File: src/rtl/cdb_arbiter.sv
// cdb_arbiter: common data bus arbiter, consumer end of the exu2cdb handshake.
// Collects completed results from NUM_EXU execution units and grants one per
// cycle. The winner is broadcast on the CDB as a registered one-cycle pulse.
//
// Configuration macro: CDB_FIXED_PRIO_EN
//   undefined (default): round-robin arbitration starting at rr_ptr.
//   defined            : fixed priority, lowest index wins; no rr_ptr register.
//
// Ports:
//   clk        core clock
//   rst        asynchronous active-high reset
//   flush      pipeline flush; suppresses the grant this cycle
//   exu_req    per-unit result valid
//   exu_rdy    per-unit grant, combinational, one-hot or zero
//   exu_tag    per-unit tag, unit i at [i*TAG_W +: TAG_W]
//   exu_wdata  per-unit result, unit i at [i*32 +: 32]
//   cdb_vld    broadcast valid (registered)
//   cdb_tag    broadcast tag (registered)
//   cdb_wdata  broadcast data (registered)
module cdb_arbiter #(
  parameter int unsigned NUM_EXU = 4,
  parameter int unsigned TAG_W   = 4
) (
  input  logic                     clk,
  input  logic                     rst,
  input  logic                     flush,
  input  logic [NUM_EXU-1:0]       exu_req,
  output logic [NUM_EXU-1:0]       exu_rdy,
  input  logic [NUM_EXU*TAG_W-1:0] exu_tag,
  input  logic [NUM_EXU*32-1:0]    exu_wdata,
  output logic                     cdb_vld,
  output logic [TAG_W-1:0]         cdb_tag,
  output logic [31:0]              cdb_wdata
);

  localparam int unsigned PtrW = $clog2(NUM_EXU);

  logic             gnt_vld;
  logic [PtrW-1:0]  gnt_idx;
  logic [PtrW-1:0]  cand;
  logic             cdb_vld_d, cdb_vld_q;
  logic [TAG_W-1:0] cdb_tag_d, cdb_tag_q;
  logic [31:0]      cdb_wdata_d, cdb_wdata_q;

`ifndef CDB_FIXED_PRIO_EN
  logic [PtrW-1:0]  rr_ptr_d, rr_ptr_q;
  logic [PtrW:0]    sum;
`endif

  // Grant search. Reset and flush both force a zero grant.
  always_comb begin
    gnt_vld = 1'b0;
    gnt_idx = '0;
    cand    = '0;
`ifndef CDB_FIXED_PRIO_EN
    sum     = '0;
`endif
    if (!rst && !flush) begin
      for (int unsigned off = 0; off < NUM_EXU; off++) begin
`ifndef CDB_FIXED_PRIO_EN
        // One extra bit so non-power-of-2 NUM_EXU wraps without overflow.
        sum = {1'b0, rr_ptr_q} + (PtrW+1)'(off);
        if (sum >= (PtrW+1)'(NUM_EXU)) begin
          sum = sum - (PtrW+1)'(NUM_EXU);
        end
        cand = sum[PtrW-1:0];
`else
        cand = PtrW'(off);
`endif
        if (!gnt_vld && exu_req[cand]) begin
          gnt_vld = 1'b1;
          gnt_idx = cand;
        end
      end
    end
  end

  always_comb begin
    exu_rdy     = '0;
    cdb_vld_d   = gnt_vld;
    cdb_tag_d   = '0;
    cdb_wdata_d = '0;
    for (int unsigned i = 0; i < NUM_EXU; i++) begin
      if (gnt_vld && gnt_idx == PtrW'(i)) begin
        exu_rdy[i]  = 1'b1;
        cdb_tag_d   = exu_tag[i*TAG_W +: TAG_W];
        cdb_wdata_d = exu_wdata[i*32 +: 32];
      end
    end
  end

`ifndef CDB_FIXED_PRIO_EN
  always_comb begin
    rr_ptr_d = rr_ptr_q;
    if (gnt_vld) begin
      rr_ptr_d = (gnt_idx == PtrW'(NUM_EXU - 1)) ? '0 : gnt_idx + 1'b1;
    end
  end

  always_ff @(posedge clk or posedge rst) begin
    if (rst) begin
      rr_ptr_q <= '0;
    end else begin
      rr_ptr_q <= rr_ptr_d;
    end
  end
`endif

  // Non-granting cycles load zeros, so the bus is cleared rather than held.
  always_ff @(posedge clk or posedge rst) begin
    if (rst) begin
      cdb_vld_q   <= 1'b0;
      cdb_tag_q   <= '0;
      cdb_wdata_q <= '0;
    end else begin
      cdb_vld_q   <= cdb_vld_d;
      cdb_tag_q   <= cdb_tag_d;
      cdb_wdata_q <= cdb_wdata_d;
    end
  end

  assign cdb_vld   = cdb_vld_q;
  assign cdb_tag   = cdb_tag_q;
  assign cdb_wdata = cdb_wdata_q;

`ifndef SYNTHESIS
  always @(posedge clk) begin
    if (!rst) begin
      assert ($onehot0(exu_rdy)) else $error("exu_rdy not onehot0");
      assert ((exu_rdy & ~exu_req) == '0) else $error("exu_rdy without exu_req");
      if (cdb_vld) begin
        assert (!$isunknown({cdb_tag, cdb_wdata})) else $error("X on cdb outputs");
      end
    end
  end
`endif

endmodule

File: config.mk
export PLATFORM = ihp-sg13g2
export DESIGN_NAME = cdb_arbiter
export DESIGN_NICKNAME = d
export VERILOG_FILES = /design/src/rtl/cdb_arbiter.sv
export SDC_FILE = /design/constraint.sdc
export NUM_CORES = 1
export LEC_CHECK = 0
export CORE_AREA = 20 20 138 141
export DETAILED_ROUTE_END_ITERATION = 16
export DIE_AREA = 0 0 158 161
export DONT_BUFFER_PORTS = 1
export SLEW_MARGIN = 20
export SYNTH_ARGS = -nofsm -noshare
export SYNTH_HDL_FRONTEND = slang
export SYNTH_SLANG_ARGS = --single-unit
File: constraint.sdc
create_clock -name clk -period 2.8 [get_ports clk]
set_input_delay 0.42 -clock clk [delete_from_list [all_inputs] [get_ports clk]]
set_output_delay 0.42 -clock clk [all_outputs]
set_load 0.01 [all_outputs]
Word-level counts from Yosys, hierarchy flattened
Cells that the tools add are included.
{"block": "totals", "latch_bits": 0, "output_inout_bits": 41, "mem_bits_ro": 0, "register_bits": 39, "n_memories": 0, "elab_cells": 79, "inputBits": 151, "ram_bits": 0}
{"block": "op_classes", "bitwise_logic": 0, "n_reduce_logical": 14, "multipliers": 0, "div": 0, "n_mux": 42, "order_cmp": 8, "add_sub_neg": 8, "eq_ne": 3, "n_shift": 0}
{"operator": "32-bit 2-to-1 mux", "n": 4}
{"operator": "2-bit 2-to-1 mux", "n": 14}
{"operator": "1-bit 2-to-1 mux", "n": 16}
{"operator": "4-bit 2-to-1 mux", "n": 4}
{"operator": "2-bit by 3-bit < comparator with 1-bit output, second input constant", "n": 4}
{"operator": "3-bit greater-or-equal comparator, second input constant", "n": 3}
{"operator": "1-bit binary-select mux with 2-bit select", "n": 4}
{"operator": "1-bit logical AND", "n": 8}
{"operator": "2-bit by 1-bit subtractor with 2-bit output, second input constant", "n": 4}
{"operator": "2-bit by 2-bit adder with 3-bit output, second input constant", "n": 2}
{"operator": "1-bit logical NOT", "n": 5}
{"operator": "2-bit == test, second input constant", "n": 2}
{"operator": "2-bit by 1-bit adder with 3-bit output, second input constant", "n": 1}
{"operator": "2-bit by 3-bit greater-or-equal comparator with 1-bit output, second input constant", "n": 1}
{"operator": "2-bit by 1-bit adder with 2-bit output, second input constant", "n": 1}
{"operator": "2-bit by 1-bit == test with 1-bit output, second input constant", "n": 1}
{"operator": "2-bit logical NOT", "n": 1}

Logic depth before layout (Yosys ltp)
{"block": "logic_depth", "ltp_word": 25, "mapped_depth": 8, "mapped_depth_nobuf": 5}

Worst setup path after synthesis
Ideal clock, no wire load.
{"block": "synth_path", "path_kind": "input-to-output", "from": "input port exu_req[0]", "to": "output port exu_rdy[1]", "arrival_ps": 1140, "path_buffers": 3, "required_time_ps": 2380, "setup_slack_ps": 1240, "stages": 7, "path_cell_list": "nand2b_1 -> a21oi_2 -> or3_1 -> buf_8 -> buf_16 -> buf_4 -> nor4_1"}
{"block": "synth_via", "elab_chain_cells": 19, "elab_cells_between_ends": 30, "classes_between": "1 x eq/ne; 22 x mux; 7 x reduce/logical"}
{"element": "from (decl)", "line": "27", "rtl": "input logic [NUM_EXU-1:0] exu_req,"}
{"element": "1-bit binary-select mux with 2-bit select", "line": "70", "rtl": "if (!gnt_vld && exu_req[cand]) begin"}
{"element": "1-bit 2-to-1 mux (implied by the code)", "line": "70"}
{"element": "1-bit 2-to-1 mux", "line": "70"}
{"element": "1-bit 2-to-1 mux", "line": "58", "rtl": "if (!rst && !flush) begin"}
{"element": "1-bit logical NOT", "line": "70"}
{"element": "1-bit logical AND", "line": "70"}
{"element": "1-bit 2-to-1 mux", "line": "70"}
{"element": "1-bit 2-to-1 mux", "line": "58"}
{"element": "[... 3 more ...]"}
{"element": "1-bit 2-to-1 mux", "line": "58"}
{"element": "1-bit logical NOT", "line": "70"}
{"element": "1-bit logical AND", "line": "70"}
{"element": "2-bit 2-to-1 mux", "line": "70"}
{"element": "2-bit 2-to-1 mux", "line": "58"}
{"element": "2-bit by 1-bit == test with 1-bit output", "line": "84", "rtl": "if (gnt_vld && gnt_idx == PtrW'(i)) begin"}
{"element": "1-bit logical AND (*)", "line": "84"}
{"element": "1-bit 2-to-1 mux (*)", "line": "84"}
{"element": "to (decl)", "line": "28", "rtl": "output logic [NUM_EXU-1:0] exu_rdy,"}
Every way passes the cells marked *; elsewhere a longest branch is shown, timed or not. The select of a mux whose other input is x is not followed.

Worst setup path in the final report
{"block": "layout_path", "from": "register rr_ptr_q[1]", "to": "output port exu_rdy[0]"}
{"block": "layout_via", "elab_chain_cells": 22, "elab_cells_between_ends": 49, "classes_between": "7 x add/sub; 4 x order compare; 30 x mux; 8 x reduce/logical"}
{"element": "from (decl)", "line": "46", "rtl": "logic [PtrW-1:0] rr_ptr_d, rr_ptr_q;"}
{"element": "from (signal assigned)", "line": "104", "rtl": "rr_ptr_q <= rr_ptr_d;"}
{"element": "2-bit by 3-bit greater-or-equal comparator with 1-bit output or 2-bit by 1-bit subtractor with 2-bit output (tied branches)", "line": "63, 64"}
{"element": "2-bit 2-to-1 mux", "line": "63", "rtl": "if (sum >= (PtrW+1)'(NUM_EXU)) begin"}
{"element": "2-bit 2-to-1 mux", "line": "58"}
{"element": "1-bit binary-select mux with 2-bit select", "line": "70"}
{"element": "1-bit 2-to-1 mux (implied by the code)", "line": "70"}
{"element": "1-bit 2-to-1 mux", "line": "70"}
{"element": "1-bit 2-to-1 mux", "line": "58"}
{"element": "1-bit logical NOT", "line": "70"}
{"element": "[... 6 more ...]"}
{"element": "1-bit 2-to-1 mux", "line": "58"}
{"element": "1-bit logical NOT", "line": "70"}
{"element": "1-bit logical AND", "line": "70"}
{"element": "2-bit 2-to-1 mux", "line": "70"}
{"element": "2-bit 2-to-1 mux", "line": "58"}
{"element": "2-bit logical NOT", "line": "84"}
{"element": "1-bit logical AND (*)", "line": "84"}
{"element": "1-bit 2-to-1 mux (*)", "line": "84"}
Marks and branches as above.

==> run summary <==
The number of cells traversed by the worst hold path was 2; the count of buffers inserted at the top-level ports was 0. The clock input transition at the sequential cells of the worst setup and hold paths is 0.05 ns. The library cell used as clock root buffer is buf_4. Post-synthesis average cell area: 16.23 µm². The initialized floorplan defines 31 standard-cell rows. In this run the post-CTS setup repair buffer count came out at 0. Number of buffers created by CTS: 9. Between clock sinks in the finished design, the worst skew comes to 0.004756 ns.

The core outline area is 13780 µm². The remaining global-route overflow was 0; the path depth of the worst reg2reg path was 8. The total power density per cell area came out at 332.5 nW/µm².

The via count of the first global-routing pass came out at 2684. The relative slew slack was 87.54%. TritonCTS built the clock tree.

CTS saw 39 sinks. The dominant cell type by area after synthesis was nand4_1. Setup repair after global routing left no endpoint under its margin.

The tools report the data required time of the worst path as 2.38 ns. The flow ran to the end, and the final reports show no timing, DRC or antenna violations. The wire length of the first global-routing pass is 20890 µm. Endpoint of the worst hold path: cdb_wdata[8]. The H-tree generated during clock tree synthesis spans 3 levels.

Static timing analysis puts the maximum clock frequency at 567.7 MHz. The net count reported at finish was 487; the detailed-route DRC error count was 0. The tools report the number of optimization iterations in the first detailed-route pass as 4. The initial cell density of the core came out at 35.33%. The startpoint identified for the worst hold timing path is exu_wdata[40]. In this run the cell area of the synthesized design comes to 4868 µm². The post-cts resize count came out at 0. The run gives 0 as the total number of tap cells. The total nets after synthesis was 451; the actual transition at the worst max-transition pin was 0.3125 ns. The type of the setup path with the least slack is reg -> out. The final-report max-slew violation count is 0.

The run gives 23 as the post-synthesis cell type count. Summing internal, switching and leakage power gives 0.001613 W. Synthesis produced a netlist whose cell count is 300. The logs give 1 for the number of warnings reported in the yosys synthesis log and 15.3% for the part of the total power dissipated in the clock network. In the post-synthesis netlist, the biggest area contributors are nand4_1 40%, dfrbpq_1 39%, buf_8 4.4%, buf_4 3.6%, buf_2 2.8%. For this design the static power due to leakage is 570.4 nW. The share of power burned in registers came out at 58.0%. The hold violation count in the final report is 0. The maximum number of pins on one net before global-route repair is 9, and the via total after detailed routing is 2849. The area added between synthesis and finish was -0.3354%; the post-detailed-route wirelength per cell was 43.78 µm.

The tools report the final setup violation count as 0. The maximum fanout along the worst path works out to 8. The sequential share of the synthesized area is 39.25%. The tools report the beginning of the worst register-to-register path as rr_ptr_q[1]. The worst path in the final design needs a cycle of 1.761 ns, including I/O delays and setup.

The run gives 0 as the number of max-fanout violations in the final report. In this run the worst hold path is classified as in -> reg. The filler cells instantiated in the layout total 908. The worst setup path is launched from a flop. The worst register-to-register path has a setup slack of 1.12 ns. Global routing used 7.560% of the available tracks across all layers. The tools report the worst IR drop on VDD as 3.655 mV.

The antenna diode count was 0; the final clock period utilization by the worst path was 62.91%. The total of hold buffers inserted after clock tree synthesis was 0. The critical path data arrival time was 1.34 ns; the switching share of total power was 30.08%. The commonest cells after synthesis are 180 x nand4_1, 39 x dfrbpq_1, 15 x buf_2, 12 x buf_1, 12 x buf_4. Area share of the largest cell type after synthesis: 40.25%. The post-route setup TNS is 0 ns.

The run gives 0.5741 as the routability congestion estimate from global placement. Using the TritonRoute via totals, the vias-per-cell ratio works out to 8.504. After synthesis the netlist holds a flip-flop and latch count of 39. The run gives 14670 µm as the total wire length after detailed routing. In the synthesized netlist the dominant register cell turns out to be dfrbpq_1. Of the cells placed in the final design, the portion with a size suffix greater than 1 is 4.478%. The placed wire-length estimate was 12650 µm. Clock latency on the worst-skew pair, taken at its later pin, is 0.23 ns. Endpoint of the worst register-to-register path: cdb_wdata[12]. The full die area is 25440 µm², and the chip height is 161 µm. The internal portion of the total power is 0.001127 W. Across the run, the number of max-cap violations was 0. The die width came out at 158 µm. The type of destination of the critical path was an output port. No sink is reached through more buffers than the 2 on the longest clock path. The top-level I/O count was 192. The tools report the number of routed nets with antenna violations as 0. Cell with the most instances after synthesis: nand4_1. The first routing iteration left 155 violations. The analysis attributes to net switching a power of 0.0004853 W.

The initial antenna violation count is 0, and the fraction of power consumed by combinational cells is 26.7%.
-- sequential cells by signal (all words and copies together) (netlist names) --
signal / cells
rr_ptr_q: 2
cdb_wdata: 32
cdb_vld: 1
cdb_tag: 4
-- cells by family (layout without fill, tap and decap cells) --
logic type | after synthesis | after routing | share of synthesized area, %
DFF | 39 | 39 | 39.25
and+or+nand+nor | 201 | 201 | 44.32
xor gates and xnor gates | 1 | 1 | 0.2982
AOI/OAI and AO/OA | 6 | 6 | 1.416
buffers and inverters | 53 | 88 | 14.72
-- power by group through the flow --
stage / Combinational (W) / Sequential (W) / Clock, W
final: 0.000430 / 0.000936 / 0.000248
after global routing: 0.000476 / 0.000943 / 0.000279
after CTS: 0.000422 / 0.000940 / 0.000255
after detailed placement: 0.000422 / 0.000948 / 0
after global placement: 0.000408 / 0.000949 / 0
after floorplan: 0.000439 / 0.000926 / 0
-- layer usage --
layer | global-route usage, % | vias to the layer above | routed length [µm]
Metal5 | 0 | - | 1
Metal4 | 0.2298 | 2 | 618
Metal3 | 12.09 | 157 | 6957
Metal2 | 18.56 | 1351 | 7088
Metal1 | - | 1339 | -
-- worst max-delay path by stage --
stage / start / endpoint / slack (ns) / cells after the start
final: rr_ptr_q[1] / exu_rdy[0] / 1.04 / 5
after global routing: rr_ptr_q[1] / exu_rdy[0] / 0.92 / 5
after CTS: rr_ptr_q[1] / exu_rdy[0] / 1.03 / 5
after detailed placement: exu_req[2] / cdb_wdata[12] / 1.00 / 9
after global placement: exu_req[2] / cdb_wdata[12] / 1.03 / 8
after floorplan: exu_req[0] / exu_rdy[1] / 1.24 / 7
-- per-stage QoR --
stage / setup WS [ns] / std cells / utilization, % / hold slack, ns / instance area [µm²]
3_5_place_dp: 1.001 / 325 / 34.22 / 0.3637 / 4716
4_1_cts: 1.033 / 335 / 35.21 / 0.3164 / 4852
2_1_floorplan: 1.240 / 300 / - / 0.3079 / 4868
3_3_place_gp: 1.033 / 325 / 34.22 / 0.3392 / 4716
6_report: 1.039 / 335 / 35.21 / 0.3358 / 4852
5_1_grt: 0.9186 / 335 / 35.21 / 0.3146 / 4852
-- cell usage in the layout, fill, tap and decap left out, types with 3 or more instances in the layout --
cell type and instances:
nand2_1 3, buf_1 73, nor2_1 5, buf_4 9, nand4_1 180, nand2b_1 3, dfrbpq_1 39, nor2b_1 3
a21oi_1 3, inv_1 4
-- critical path, stage by stage (launching register included) --
cell and delay [ns]:
dfrbpq_1 0.24, nand2_1 0.11, a221oi_1 0.19, or2_2 0.18, buf_1 0.19, and3_1 0.20
-- layout make-up --
type | instances | area, µm² | area share (%)
Clock buffer | 9 | 130.6 | 2.693
Multi-Input combinational cell | 208 | 2241 | 46.19
Sequential cell | 39 | 1911 | 39.38
Clock inverter | 1 | 5.443 | 0.1122
Inverter | 3 | 16.33 | 0.3366
Timing Repair Buffer | 75 | 547.9 | 11.29
Power figures use the tool's default switching activity.
